`src/rtl/pending_priority_arbiter.sv`:
```
// Sticky-pending request arbiter with mask and fixed/round-robin selection.
// The winner is offered as a registered grant on a valid/ready handshake.
module pending_priority_arbiter #(
   parameter int N   = 8,
   parameter int IDW = $clog2(N)
) (
   input  logic           clk,
   input  logic           rst,
   input  logic           enable,
   input  logic [N-1:0]   req,
   input  logic [N-1:0]   mask,
   input  logic           rr_mode,
   output logic           grant_valid,
   output logic [IDW-1:0] grant_id,
   input  logic           grant_ready,
   output logic [N-1:0]   pending,
   output logic           any_pending
);

   typedef enum logic {IDLE, OFFER} state_e;

   state_e         state_q, state_d;
   logic [N-1:0]   pending_q, pending_d;
   logic [IDW-1:0] grant_id_q, grant_id_d;
   logic [IDW-1:0] rr_ptr_q, rr_ptr_d;

   logic           accept;
   logic [N-1:0]   accept_bit;
   logic [N-1:0]   elig;
   logic           sel_valid;
   logic [IDW-1:0] sel_id;

   always_comb begin
      accept     = (state_q == OFFER) && grant_ready;
      accept_bit = '0;
      for (int i = 0; i < N; i++) begin
         accept_bit[i] = accept && (grant_id_q == IDW'(i));
      end
      elig = pending_q & mask & ~accept_bit;
   end

   // Fixed mode keeps the last (highest) hit; RR keeps the first hit after rr_ptr.
   always_comb begin
      int idx;
      idx       = 0;
      sel_valid = 1'b0;
      sel_id    = '0;
      if (!rr_mode) begin
         for (int i = 0; i < N; i++) begin
            if (elig[i]) begin
               sel_valid = 1'b1;
               sel_id    = IDW'(i);
            end
         end
      end else begin
         for (int k = 1; k <= N; k++) begin
            idx = (int'(rr_ptr_q) + k) % N;
            if (!sel_valid && elig[idx]) begin
               sel_valid = 1'b1;
               sel_id    = IDW'(idx);
            end
         end
      end
   end

   always_comb begin
      state_d    = state_q;
      grant_id_d = grant_id_q;
      rr_ptr_d   = rr_ptr_q;
      pending_d  = (pending_q & ~accept_bit) | (enable ? req : '0);
      if (accept) begin
         rr_ptr_d = grant_id_q;
      end
      unique case (state_q)
         IDLE: begin
            if (enable && sel_valid) begin
               grant_id_d = sel_id;
               state_d    = OFFER;
            end
         end
         OFFER: begin
            if (grant_ready) begin
               if (enable && sel_valid) begin
                  grant_id_d = sel_id;
               end else begin
                  state_d = IDLE;
               end
            end
         end
         default: state_d = IDLE;
      endcase
   end

   always_ff @(posedge clk) begin
      if (rst) begin
         state_q    <= IDLE;
         pending_q  <= '0;
         grant_id_q <= '0;
         rr_ptr_q   <= IDW'(N - 1);
      end else begin
         state_q    <= state_d;
         pending_q  <= pending_d;
         grant_id_q <= grant_id_d;
         rr_ptr_q   <= rr_ptr_d;
      end
   end

   assign grant_valid = (state_q == OFFER);
   assign grant_id    = grant_id_q;
   assign pending     = pending_q;
   assign any_pending = |(pending_q & mask);

endmodule

```
`config.mk`:
```
export PLATFORM = asap7
export DESIGN_NAME = pending_priority_arbiter
export DESIGN_NICKNAME = d
export VERILOG_FILES = /design/src/rtl/pending_priority_arbiter.sv
export SDC_FILE = /design/constraint.sdc
export NUM_CORES = 1
export LEC_CHECK = 0
export BUFFER_PORTS_ARGS = -buffer_cell BUFx4_ASAP7_75t_R
export CORE_MARGIN = 1.2
export CORE_UTILIZATION = 52
export CORNER = BC
export CTS_CLUSTER_SIZE = 8
export DETAILED_ROUTE_END_ITERATION = 10
export GPL_TIMING_DRIVEN = 0
export PLACE_DENSITY_LB_ADDON = 0.15
export SYNTH_ARGS = -nofsm -noshare
export SYNTH_HDL_FRONTEND = slang
export SYNTH_SLANG_ARGS = --single-unit
```
`constraint.sdc`:
```
# times in ps, capacitances in fF
create_clock -name clk -period 440 [get_ports clk]
set_clock_uncertainty 20 [all_clocks]
set_input_delay 22 -clock clk [delete_from_list [all_inputs] [get_ports clk]]
set_output_delay 22 -clock clk [all_outputs]
set_load 3 [all_outputs]
```
; ---- Word-level counts from Yosys, hierarchy flattened
; Index checks and enable logic that the tools add are counted.
; W data, S select, Z words.
[classes]
n_mux = 71
addsub = 8
reduce_logical = 34
order_cmp = 8
eq_ne = 8
bitwise = 14
[op_table]
columns = op, count
row1 = $mux W3, 17
row2 = $mux W1, 43
row3 = $lt A4 B5 Y1 const B, 8
row4 = $and A8 B8 Y8, 3
row5 = $bmux W1 S3, 8
row6 = $reduce_or A3 Y1, 8
row7 = $logic_and A1 B1 Y1, 17
row8 = $add A3 B3 Y3 const B, 4
row9 = $eq A3 B3 Y1 const B, 4
row10 = $and A1 B1 Y1 const A, 8
row11 = $mux W8, 1
row12 = $not A8 Y8, 1
row13 = $or A8 B8 Y8, 1
row14 = $reduce_or A8 Y1, 1
row15 = $logic_not A1 Y1, 7
row16 = $add A3 B1 Y3 const B, 2
row17 = $add A3 B2 Y3 const B, 2
row18 = $eq A3 B2 Y1 const B, 2
row19 = $pmux W3 S2, 1
row20 = $eq A3 B1 Y1 const B, 1
row21 = $logic_not A3 Y1, 1
row22 = $ne A2 B2 Y1 const B, 1
row23 = $pmux W1 S2, 1
row24 = $not A1 Y1, 1
[word_totals]
reg_bits = 15
output_inout_bits = 13
in_bits = 21

; ---- Logic depth before layout (Yosys ltp)
; Gate-level depths: netlist of run 1.
[depth]
ltp_word = 41
mapped_depth = 11
ltp_nobuf = 9

; ---- Worst setup path after synthesis of run 1
; OpenSTA, ideal clock, no wires.
[synth_timing]
kind = flip-flop to flip-flop
from = register grant_id_q[2], in the netlist grant_id[2]
to = register grant_id_q[1], in the netlist grant_id[1]
n_path_buf = 1
arrival_ps = 302.8
path_stages_with_launch = 11
required_time_ps = 411.2
setup_time_ps = 8.8
path_slack_ps = 108.4
path_cell_list = DFFHQNx1 -> INVx1 -> OR5x1 -> BUFx2 -> AO221x1 -> OA211x2 -> OR3x2 -> OR3x1 -> OA21x2 -> OA211x2 -> OR3x2
[synth_via]
elab_chain_len = 41
word_cells_on_any_way = 99
cone_classes = eq/ne: 7 / mux: 66 / bitwise: 2 / reduce/logical: 24
[synth_rtl]
columns = element, line_no
row1 = "start, declared", 24  ; logic [IDW-1:0] grant_id_q, grant_id_d;
row2 = "start signal, assigned", 103  ; grant_id_q <= grant_id_d;
row3 = $eq A3 B1 Y1 (tied with other cells), 37  ; accept_bit[i] = accept && (grant_id_q == IDW'(i));
row4 = $logic_and A1 B1 Y1, 37
row5 = $not A8 Y8 (*), 39  ; elig = pending_q & mask & ~accept_bit;
row6 = $and A8 B8 Y8 (*), 39
row7 = $bmux W1 S3, 58  ; if (!sel_valid && elig[idx]) begin
row8 = $mux W1 (not written as such) (2 in a row), 58
row9 = $mux W1, 58
row10 = $mux W1, 48  ; if (!rr_mode) begin
row11 = [24 not listed], -
row12 = $logic_not A1 Y1, 58
row13 = $logic_and A1 B1 Y1, 58
row14 = $mux W1, 58
row15 = $mux W1, 48
row16 = $logic_and A1 B1 Y1, "76, 83"
row17 = $mux W3 (*), "76, 83"
row18 = $mux W3, 82  ; if (grant_ready) begin
row19 = $pmux W3 S2 (*), 74  ; unique case (state_q)
; Mark *: on every way between the ends. The rest lies on a longest branch, timed or not. The select of a mux whose other input is x is not followed.
; A chain may end at the register's enable or synchronous reset.

; ---- Worst setup path in the final report of run 1
[layout_timing]
from = register grant_id_q[1], in the netlist grant_id[1]
to = register grant_id_q[1], in the netlist grant_id[1]
[layout_via]
elab_chain_len = 41
word_cells_on_any_way = 99
cone_classes = eq/ne: 7 / mux: 66 / bitwise: 2 / reduce/logical: 24
[layout_rtl]
columns = element, line_no
row1 = $eq A3 B1 Y1 (tied with other cells), 37
row2 = $logic_and A1 B1 Y1, 37
row3 = $not A8 Y8, 39
row4 = $and A8 B8 Y8, 39
row5 = $bmux W1 S3, 58
row6 = $mux W1 (not written as such) (2 in a row), 58
row7 = $mux W1, 58
row8 = $mux W1, 48
row9 = [24 not listed], -
row10 = $logic_not A1 Y1, 58
row11 = $logic_and A1 B1 Y1, 58
row12 = $mux W1, 58
row13 = $mux W1, 48
row14 = $logic_and A1 B1 Y1, "76, 83"
row15 = $mux W3 (*), "76, 83"
row16 = $mux W3, 82
row17 = $pmux W3 S2 (*), 74
; Marks and branches as above.

==> results of run 1 <==
report_power, final:
| group | switching (W) | leakage (nW) | total, W | internal [W] |
|---|---|---|---|---|
| Sequential | 0.00000602 | 2.32 | 0.0000657 | 0.0000597 |
| Combinational | 0.0000972 | 21.2 | 0.000189 | 0.0000922 |
| Clock | 0.0000214 | 0.587 | 0.0000608 | 0.0000394 |
| Total | 0.000125 | 24.1 | 0.000316 | 0.000191 |
cells by family (layout without fill, tap and decap cells):
group	Yosys count	count (layout)	share of synthesized area
compound gates	96	96	0.421
xor+xnor	3	3	0.0165
buf+inv	40	88	0.0853
simple gates	100	100	0.328
flops	15	15	0.150
how the worst max path moves through the flow:
stage	end	slack [ps]	depth (start not counted)	startpoint
after floorplan	grant_id[1]$_SDFFE_PP0P_	108	10	grant_id[2]$_SDFFE_PP0P_
after CTS	grant_id[1]$_SDFFE_PP0P_	100	10	grant_id[1]$_SDFFE_PP0P_
final	grant_id[1]$_SDFFE_PP0P_	94	10	grant_id[1]$_SDFFE_PP0P_
after global routing	grant_id[1]$_SDFFE_PP0P_	88	10	grant_valid$_SDFF_PP0_
after global placement	grant_id[1]$_SDFFE_PP0P_	96	10	grant_valid$_SDFF_PP0_
after detailed placement	grant_id[1]$_SDFFE_PP0P_	96	10	grant_valid$_SDFF_PP0_
routing by layer:
layer  vias up  track usage  share of wire
M7           -            0              0
M6           0            0              0
M5           0       0.0226          0.025
M4          20       0.0280           0.14
M3         213        0.189           0.49
M2        1466        0.208           0.34
M1        1089            -              -
layout make-up:
cell class | instances | area, um^2
Multi-Input combinational cell | 199 | 22.4
Fill cell | 340 | 18.7
Sequential cell | 15 | 4.37
Timing Repair Buffer | 44 | 4.17
Tap cell | 54 | 1.57
Buffer | 16 | 1.37
Inverter | 24 | 1.12
Clock buffer | 4 | 0.656
cells in the mapped netlist (9+ instances only):
master / n
AO21x1: 15
OR4x1: 9
AO221x1: 16
INVx1: 20
DFFHQNx1: 15
AO22x1: 12
OA21x2: 13
AND3x1: 24
AND2x2: 21
AOI22x1: 9
BUFx2: 10
flip-flops by register name (all words and copies together), names as in the netlist:
signal       cells
grant_valid      1
grant_id         3
pending          8
rr_ptr_q         3
through the flow:
step           utilization  area, um^2
2_1_floorplan            -        29.2
3_3_place_gp         0.629        34.2
3_5_place_dp         0.629        34.2
4_1_cts              0.656        35.6
5_1_grt              0.656        35.6
6_report             0.656        35.6
critical path: stages, from the launching register on:
cell	delay (ps)
DFFHQNx1	57
INVx2	15
OR5x1	28
BUFx2	23
AO32x1	37
OA211x2	30
OR3x2	32
OR3x1	29
OA21x2	23
OA211x2	28
OR3x2	22
what timing repair did:
| action | CTS | global route |
|---|---|---|
| endpoints found under the hold margin | 12 | 0 |
| endpoints found under the setup margin | 0 | 0 |
| hold buffers | 11 | 0 |
| setup buffers | 0 | 0 |
==> impl_metrics.py, run 1 <==
metrics = {
    "yosys": {
        "ys.warnings.count": 1,
        "ys_seq_elements": 15,
        "synthTopCellsByArea": "DFFHQNx1, AO221x1, AND3x1, AND2x2, AO22x1",
        "synth_top_cell_by_area": "DFFHQNx1",
        "synth.distinct_cells": 36,
        "syn_area_um2": 29.2,
        "syn-num-nets": 275,
        "postSynthCellCount": 254,
        "synthArstFlopShare": 0,
        "synthDominantCellAreaShare": 0.150,
        "avgSynthCellArea_um2": 0.115,
        "yosysSeqAreaShare": 0.150,
        "synthFlopType": "DFFHQNx1",
    },
    "timing": {
        "rsz0062_at_grt": "no",
        "finalSetupTns_ps": 0,
        "min_period_over_period": 0.785,
        "hold_viol": 0,
        "worst_pin_slew_ps": 47.8,
        "timing.final.ws_setup_ps": 94.4,
        "maxSlewViolCount": 0,
        "relSlewSlack": 0.851,
        "period_needed_ps": 346,
        "setup_violations": 0,
        "timing.fmax_ghz": 2.89,
        "whs_ps": 3.32,
    },
    "floorplan": {
        "fp.dieW_um": 9.90,
        "dieArea_um2": 97.9,
        "initial_utilization": 0.538,
        "die_height_um": 9.90,
        "rows": 27,
        "io_pins": 34,
        "core_region_area_um2": 54.3,
    },
    "finish": {
        "mostFrequentLayoutCells": "BUFx4, BUFx2, AND3x1, AND2x2, INVx1",
        "final_cells": 356,
        "syn_to_final_growth_pct": 21.9,
        "final_nets": 324,
        "antenna_cells": 0,
        "drive_gt1_frac": 0.440,
        "layout_commonest_cell": "BUFx4",
    },
    "route": {
        "drt_iter0_drc": 133,
        "via_per_inst": 7.83,
        "ant_nets": 0,
        "drtPass1Iterations": 4,
        "avgRoutedWirePerCell_um": 2.11,
        "wl_m4_um": 109,
        "dr_wl_m3_um": 368,
        "drc": 0,
        "wl_m2_um": 255,
        "num_vias": 2788,
        "finalWirelength_um": 752,
    },
    "hold_path": {
        "hold_path.class": "in -> reg",
        "hold_end": "pending[5]$_SDFF_PP0_",
        "holdPathStages": 3,
        "min_from": "enable",
    },
    "flow_run": {
        "cap_violations": 0,
    },
    "global_routing": {
        "grt-ovfl-total": 0,
        "grt_max_degree": 11,
        "grt_pass1_vias": 2480,
        "grt_pass1_wl_mm": 1.18,
        "grtUsageTotal": 0.0926,
    },
    "setup_path": {
        "crit_fanout": 10,
        "r2r_slack_ps": 94,
        "end_kind": "flip-flop",
        "required_ps": 458,
        "start_kind": "flip-flop",
        "r2r_cells": 10,
        "arrival_ps": 364,
        "worst-setup-path-type": "reg -> reg",
        "worstReg2RegStart": "grant_id[1]$_SDFFE_PP0P_",
        "r2r_end": "grant_id[1]$_SDFFE_PP0P_",
    },
    "power_and_ir_drop": {
        "powerDensity_nw_per_um2": 8870,
        "leakagePower_nw": 24.1,
        "ir_drop_mv": 2.67,
        "power_w": 0.000316,
    },
    "clock_network": {
        "cts_max_level": 1,
        "cts_resized": 0,
        "cts.path.max_buffers": 2,
        "path_clk_slew_ps": 27,
        "clock_sinks": 15,
        "cts_tree": "done",
        "clkLatencyLatePin_ps": 35,
        "cts_root_buffer": "BUFx2",
        "cts_buffers": 3,
    },
    "placed_design": {
        "dp.cells": 341,
        "post-place-ws_ps": 96.3,
        "hpwl_um": 587,
        "io_buffer_count": 33,
        "globalplace.congestion": 0.600,
    },
    "run_status": {
        "status": "finished, final reports clean",
    },
}
Power figures use the tool's default switching activity.
==> inputs of run 2 (changes only) <==
--- a/config.mk
+++ b/config.mk
@@ -5,6 +5,7 @@
 export SDC_FILE = /design/constraint.sdc
 export NUM_CORES = 1
 export LEC_CHECK = 0
+export ABC_AREA = 1
 export BUFFER_PORTS_ARGS = -buffer_cell BUFx4_ASAP7_75t_R
 export CORE_MARGIN = 1.2
 export CORE_UTILIZATION = 52
==> constraint.sdc (replaced) <==
# times in ps, capacitances in fF
create_clock -name clk -period 337 [get_ports clk]
set_clock_uncertainty 20 [all_clocks]
set_input_delay 16.85 -clock clk [delete_from_list [all_inputs] [get_ports clk]]
set_output_delay 16.85 -clock clk [all_outputs]
set_load 3 [all_outputs]
==> impl_metrics.py, run 2 <==
metrics = {
    "run_status": {
        "status": "finished, final reports clean",
    },
    "yosys": {
        "yosysSeqAreaShare": 0.139,
        "synth.distinct_cells": 35,
        "synth_xor_area_frac": 0.0153,
        "ys_seq_elements": 15,
        "yosysMostFrequentCell": "AOI21x1",
        "synthFlopType": "DFFHQNx1",
        "syn-num-nets": 308,
        "avgSynthCellArea_um2": 0.110,
        "synthArstFlopShare": 0,
        "synthTopCellsByArea": "AOI21x1, DFFHQNx1, OAI21x1, NAND2x1, AND2x2",
        "synth_compound_area_frac": 0.375,
        "ys.warnings.count": 1,
        "synth_top_cell_by_area": "AOI21x1",
        "syn_area_um2": 31.5,
        "synthTopCellsByCount": "AOI21x1, NAND2x1, OAI21x1, INVx1",
        "postSynthCellCount": 287,
        "synth_simple_gate_area_frac": 0.388,
        "synth_comb_area_leader": "simple AND/OR/NAND/NOR gates",
        "synth-adder-area-share": 0,
        "synthDominantCellAreaShare": 0.148,
    },
    "setup_path": {
        "end_kind": "flip-flop",
        "r2r_end": "grant_id[2]$_SDFFE_PP0P_",
        "crit_fanout": 5,
        "worst_path_max_delay_cell": "DFFHQNx2",
        "r2r_slack_ps": 13,
        "cp_top_family": "simple AND/OR/NAND/NOR gates",
        "required_ps": 345,
        "slowest_delay_ps": 56,
        "worst-setup-path-type": "reg -> reg",
        "path_cells": "INVx3, NOR2x1, INVx1, OAI21x1, NAND2x1, AOI21x1, OAI21x1, NAND2x1, NAND3x2, NOR3x2, NAND3x1, OAI21x1, NOR2x2, NAND2x1, AOI21x1, BUFx2",
        "crit_buf_inv": 3,
        "arrival_ps": 332,
        "r2r_cells": 16,
        "start_kind": "flip-flop",
        "worstReg2RegStart": "grant_id[0]$_SDFFE_PP0P_",
    },
    "power_and_ir_drop": {
        "leakagePower_nw": 23.6,
        "pwr-share-comb": 0.643,
        "ir_drop_mv": 1.69,
        "powerDensity_nw_per_um2": 10100,
        "power_w": 0.000378,
        "switching_share": 0.471,
        "p_int_w": 0.000200,
        "p_clk_frac": 0.147,
        "seqPwrFrac": 0.210,
        "switching_power_w": 0.000178,
    },
    "finish": {
        "antenna_cells": 0,
        "syn_to_final_growth_pct": 18.8,
        "drive_gt1_frac": 0.336,
        "mostFrequentLayoutCells": "AOI21x1, NAND2x1, BUFx4, OAI21x1, INVx1",
        "layout_commonest_cell": "AOI21x1",
        "final_nets": 352,
        "largest_reg_flops": 8,
    },
    "clock_network": {
        "clock_sinks": 15,
        "cts_tree": "done",
        "clkLatencyLatePin_ps": 33,
        "cts_max_level": 1,
        "cts.path.max_buffers": 2,
        "cts_root_buffer": "BUFx2",
        "cts_buffers": 3,
        "path_clk_slew_ps": 22,
    },
    "timing": {
        "timing.final.ws_setup_ps": 13.5,
        "finalSetupTns_ps": 0,
        "timing.fmax_ghz": 3.09,
        "rsz0062_at_grt": "no",
        "relSlewSlack": 0.851,
        "period_needed_ps": 324,
        "min_period_over_period": 0.960,
        "maxSlewViolCount": 0,
        "worst_pin_slew_ps": 47.7,
        "setup_violations": 0,
        "hold_viol": 0,
    },
    "global_routing": {
        "grtUsageTotal": 0.0874,
        "grt_max_degree": 11,
        "grt_pass1_vias": 2466,
        "grt-ovfl-total": 0,
        "grt_pass1_wl_mm": 1.15,
    },
    "hold_path": {
        "holdPathStages": 4,
        "hold_path.class": "in -> reg",
        "hold_end": "grant_id[0]$_SDFFE_PP0P_",
        "min_from": "rr_mode",
    },
    "route": {
        "drtPass1Iterations": 4,
        "ant_nets": 0,
        "finalWirelength_um": 703,
        "drc": 0,
        "via_per_inst": 6.56,
        "drt_iter0_drc": 31,
        "avgRoutedWirePerCell_um": 1.82,
        "num_vias": 2534,
    },
    "placed_design": {
        "post-place-ws_ps": 12.3,
        "io_buffer_count": 32,
        "globalplace.congestion": 0.576,
        "hpwl_um": 591,
    },
    "floorplan": {
        "dieArea_um2": 104,
        "die_height_um": 10.2,
        "core_region_area_um2": 58.4,
        "fp.dieW_um": 10.2,
        "initial_utilization": 0.540,
        "rows": 28,
        "io_pins": 34,
    },
    "flow_run": {
        "cap_violations": 0,
    },
}
-- run 2: cell count changes in the layout (fill, tap and decap cells not counted), sizes merged, moves of 12 or more --
cell,previous run,this run
INV,24,37
OAI21,5,30
NOR2,7,25
NAND2,8,37
AND3,24,2
AO221,19,1
AOI21,2,40
AO22,12,0
BUF,64,52
-- run 2: kinds of logic after synthesis --
group | count (synthesis)
xor+xnor | 3
flops | 15
buf+inv | 46
simple gates | 116
compound gates | 107
-- run 2: area by class of cell --
class,instances,area (um^2)
clock buffers,4,0.452
fillers,357,20.9
flip-flops and latches,15,4.42
well taps,56,1.63
multi-input cells,226,24.5
plain buffers,9,0.831
inverters,37,1.79
repair buffers,39,3.79
-- run 2: worst register-to-register path: stages, from the launching register on --
cell	delay (ps)
DFFHQNx2	56
INVx3	13
NOR2x1	16
INVx1	17
OAI21x1	18
NAND2x1	17
AOI21x1	13
OAI21x1	12
NAND2x1	18
NAND3x2	22
NOR3x2	16
NAND3x1	15
OAI21x1	20
NOR2x2	14
NAND2x1	9
AOI21x1	9
BUFx2	14
-- run 2: how the worst max path moves through the flow --
stage                                  start                  endpoint  slack, ps  cells past startpoint
detailed placement    grant_valid$_SDFF_PP0_  grant_id[1]$_SDFFE_PP0P_         12                     16
global route        grant_id[0]$_SDFFE_PP0P_  grant_id[2]$_SDFFE_PP0P_          1                     16
finish              grant_id[0]$_SDFFE_PP0P_  grant_id[2]$_SDFFE_PP0P_         13                     16
floorplan           grant_id[0]$_SDFFE_PP0P_  grant_id[0]$_SDFFE_PP0P_         33                     15
CTS                   grant_valid$_SDFF_PP0_  grant_id[2]$_SDFFE_PP0P_          7                     15
global placement      grant_valid$_SDFF_PP0_  grant_id[0]$_SDFFE_PP0P_         14                     14
-- run 2: timing repair --
action,CTS,global route
gates resized for setup,0,3
setup buffers,0,1
hold buffers,6,0
hold endpoints to repair,6,0
setup endpoints to repair,0,2
-- run 2: power by group through the flow --
stage / clock (W) / combinational, W / sequential [W]
5_1_grt: 0.0000580 / 0.000253 / 0.0000796
2_1_floorplan: 0 / 0.000204 / 0.0000810
4_1_cts: 0.0000559 / 0.000243 / 0.0000788
3_5_place_dp: 0 / 0.000240 / 0.0000814
6_report: 0.0000558 / 0.000243 / 0.0000793
3_3_place_gp: 0 / 0.000239 / 0.0000813
-- run 2: layer usage --
metal | GRT usage | wire [um] | vias up
M1 | - | - | 1045
M2 | 0.190 | 271 | 1345
M3 | 0.188 | 352 | 123
M4 | 0.0192 | 59 | 21
M5 | 0.0208 | 19 | 0
M6 | 0 | 0 | 0
M7 | 0 | 0 | -
-- run 2: metrics by stage --
step | util | area [um^2] | hold slack (ps) | std cells
finish | 0.642 | 37.5 | 2.43 | 386
detailed placement | 0.624 | 36.4 | 12.2 | 375
floorplan | - | 31.5 | -8.42 | 287
global route | 0.642 | 37.5 | 1.02 | 386
CTS | 0.639 | 37.3 | 0.185 | 385
global placement | 0.624 | 36.4 | 11.9 | 375
==> inputs of run 3 (changes only) <==
--- a/config.mk
+++ b/config.mk
@@ -8,12 +8,12 @@
 export ABC_AREA = 1
 export BUFFER_PORTS_ARGS = -buffer_cell BUFx4_ASAP7_75t_R
 export CORE_MARGIN = 1.2
-export CORE_UTILIZATION = 52
+export CORE_UTILIZATION = 25
 export CORNER = BC
 export CTS_CLUSTER_SIZE = 8
 export DETAILED_ROUTE_END_ITERATION = 10
 export GPL_TIMING_DRIVEN = 0
-export PLACE_DENSITY_LB_ADDON = 0.15
+export PLACE_DENSITY_LB_ADDON = 0.2
 export SYNTH_ARGS = -nofsm -noshare
 export SYNTH_HDL_FRONTEND = slang
 export SYNTH_SLANG_ARGS = --single-unit
==> constraint.sdc (replaced) <==
# times in ps, capacitances in fF
create_clock -name clk -period 337 [get_ports clk]
set_clock_uncertainty 20 [all_clocks]
set_input_delay 0 -clock clk [delete_from_list [all_inputs] [get_ports clk]]
set_output_delay 0 -clock clk [all_outputs]
set_load 3 [all_outputs]
==> impl_metrics.py, run 3 (same netlist as run 2, synthesis figures left out) <==
metrics = {
    "floorplan": {
        "io_pins": 34,
        "initial_utilization": 0.255,
        "rows": 41,
        "core_region_area_um2": 124,
        "fp.dieW_um": 13.6,
        "dieArea_um2": 186,
        "die_height_um": 13.6,
    },
    "timing": {
        "timing.fmax_ghz": 3.10,
        "min_period_over_period": 0.958,
        "finalSetupTns_ps": 0,
        "rsz0062_at_grt": "no",
        "setup_violations": 0,
        "timing.final.ws_setup_ps": 14.3,
        "relSlewSlack": 0.846,
        "worst_pin_slew_ps": 49.4,
        "hold_viol": 0,
        "maxSlewViolCount": 0,
        "period_needed_ps": 323,
    },
    "setup_path": {
        "path_cells": "NOR2x1, INVx1, OAI21x1, NAND2x1, AOI21x1, OAI21x1, NAND2x2, NAND3x2, NOR3x2, NAND3x1, OAI21x1, INVx2, AO21x1, AOI21x1, BUFx2",
        "arrival_ps": 335,
        "cpMostUsedCell": "OAI21x1",
        "slowest_delay_ps": 54,
        "crit_buf_inv": 3,
        "required_ps": 349,
        "worst-setup-path-type": "reg -> reg",
        "start_kind": "flip-flop",
        "startpoint": "grant_id[1]$_SDFFE_PP0P_",
        "worstReg2RegStart": "grant_id[1]$_SDFFE_PP0P_",
        "cp_top_family": "compound AO/OA/AOI/OAI gates",
        "crit_fanout": 6,
        "worst_path_max_delay_cell": "DFFHQNx2",
        "end_kind": "flip-flop",
    },
    "global_routing": {
        "grt_max_degree": 11,
        "grt-ovfl-total": 0,
        "grt_pass1_wl_mm": 1.30,
        "grtUsageTotal": 0.0555,
        "grt_pass1_vias": 2615,
    },
    "placed_design": {
        "globalplace.congestion": 0.535,
        "io_buffer_count": 32,
        "hpwl_um": 665,
        "post-place-ws_ps": 9.87,
    },
    "clock_network": {
        "cts_tree": "done",
        "path_clk_slew_ps": 14,
        "clock_sinks": 15,
        "cts_max_level": 1,
        "cts_root_buffer": "BUFx4",
        "cts.path.max_buffers": 2,
        "clkLatencyLatePin_ps": 38,
        "cts_buffers": 3,
    },
    "finish": {
        "final_util": 0.328,
        "mostFrequentLayoutCells": "BUFx2, AOI21x1, BUFx4, NAND2x1, OAI21x1",
        "fillers": 619,
        "final_nets": 384,
        "ff_latch_area_um2": 4.40,
        "antenna_cells": 0,
        "multi_input_area_um2": 24.5,
        "drive_gt1_frac": 0.392,
        "largest_reg_flops": 8,
        "syn_to_final_growth_pct": 28.6,
    },
    "power_and_ir_drop": {
        "powerDensity_nw_per_um2": 9430,
        "p_clk_frac": 0.128,
        "pwr-share-comb": 0.665,
        "seqPwrFrac": 0.207,
        "p_int_w": 0.000201,
        "ir_drop_mv": 2.12,
        "switching_power_w": 0.000181,
        "leakagePower_nw": 25.1,
        "switching_share": 0.474,
    },
    "route": {
        "wl_m4_um": 51,
        "ant_nets": 0,
        "drt_iter0_drc": 33,
        "drtPass1Iterations": 2,
        "avgRoutedWirePerCell_um": 1.85,
        "finalWirelength_um": 821,
        "wl_m2_um": 348,
        "top_layer_used": "M5",
        "drc": 0,
        "dr_wl_m3_um": 404,
        "via_per_inst": 5.94,
        "num_vias": 2636,
    },
    "flow_run": {
        "cap_violations": 0,
    },
    "run_status": {
        "status": "finished, final reports clean",
    },
    "hold_path": {
        "hold_path.class": "in -> reg",
        "min_from": "grant_ready",
    },
}
## run 3: changes by cell type in the layout (fill, tap and decap cells not counted), sizes merged
cell  change
BUF      +32
## run 3: layout make-up
type,count,area share
timing repair buffer,71,0.153
multi-input combinational,226,0.605
clock buffer,4,0.00935
inverter,37,0.0442
sequential,15,0.109
tap,82,0.0590
buffer,9,0.0205
## run 3: stage by stage
step           instance area [um^2]  instances  power, W  hold slack [ps]
6_report                       40.5        444  0.000382             2.35
5_1_grt                        40.5        444  0.000396             3.56
4_1_cts                        40.2        441  0.000382             1.99
3_5_place_dp                   37.2        401  0.000324            -5.06
3_3_place_gp                   37.2        401  0.000324            -4.70
2_1_floorplan                  31.5        287  0.000285            -25.3
## run 3: repair_timing
item	CTS	global route
hold endpoints to repair	15	0
hold buffers	36	0
setup endpoints to repair	0	2
setup buffers	0	3
gates resized for setup	0	2
## run 3: metal layers
metal  global-route usage  up-vias
M1                      -     1109
M2                  0.129     1417
M3                  0.114       91
M4                 0.0131       19
M5                 0.0115        0
M6                      0        0
M7                      0        -
## run 3: worst register-to-register path: stages (launching register included)
cell	delay (ps)
DFFHQNx2	54
NOR2x1	22
INVx1	17
OAI21x1	25
NAND2x1	17
AOI21x1	16
OAI21x1	13
NAND2x2	18
NAND3x2	15
NOR3x2	15
NAND3x1	11
OAI21x1	22
INVx2	11
AO21x1	19
AOI21x1	8
BUFx2	14
## run 3: power groups by stage
stage | Sequential, W | Clock [W] | Combinational (W)
3_5_place_dp | 0.0000815 | 0 | 0.000243
5_1_grt | 0.0000793 | 0.0000506 | 0.000266
3_3_place_gp | 0.0000814 | 0 | 0.000243
4_1_cts | 0.0000794 | 0.0000494 | 0.000253
6_report | 0.0000790 | 0.0000490 | 0.000254
2_1_floorplan | 0.0000810 | 0 | 0.000204
## run 3: worst paths after layout
path / to / slack, ps / depth (start not counted)
hold / removal: rr_ptr_q[2]$_SDFFE_PP1P_ / 2 / 5
hold reg to reg: rr_ptr_q[0]$_SDFFE_PP1P_ / 37 / 2
setup / recovery: grant_id[2]$_SDFFE_PP0P_ / 14 / 15
setup reg to reg: grant_id[2]$_SDFFE_PP0P_ / 14 / 15
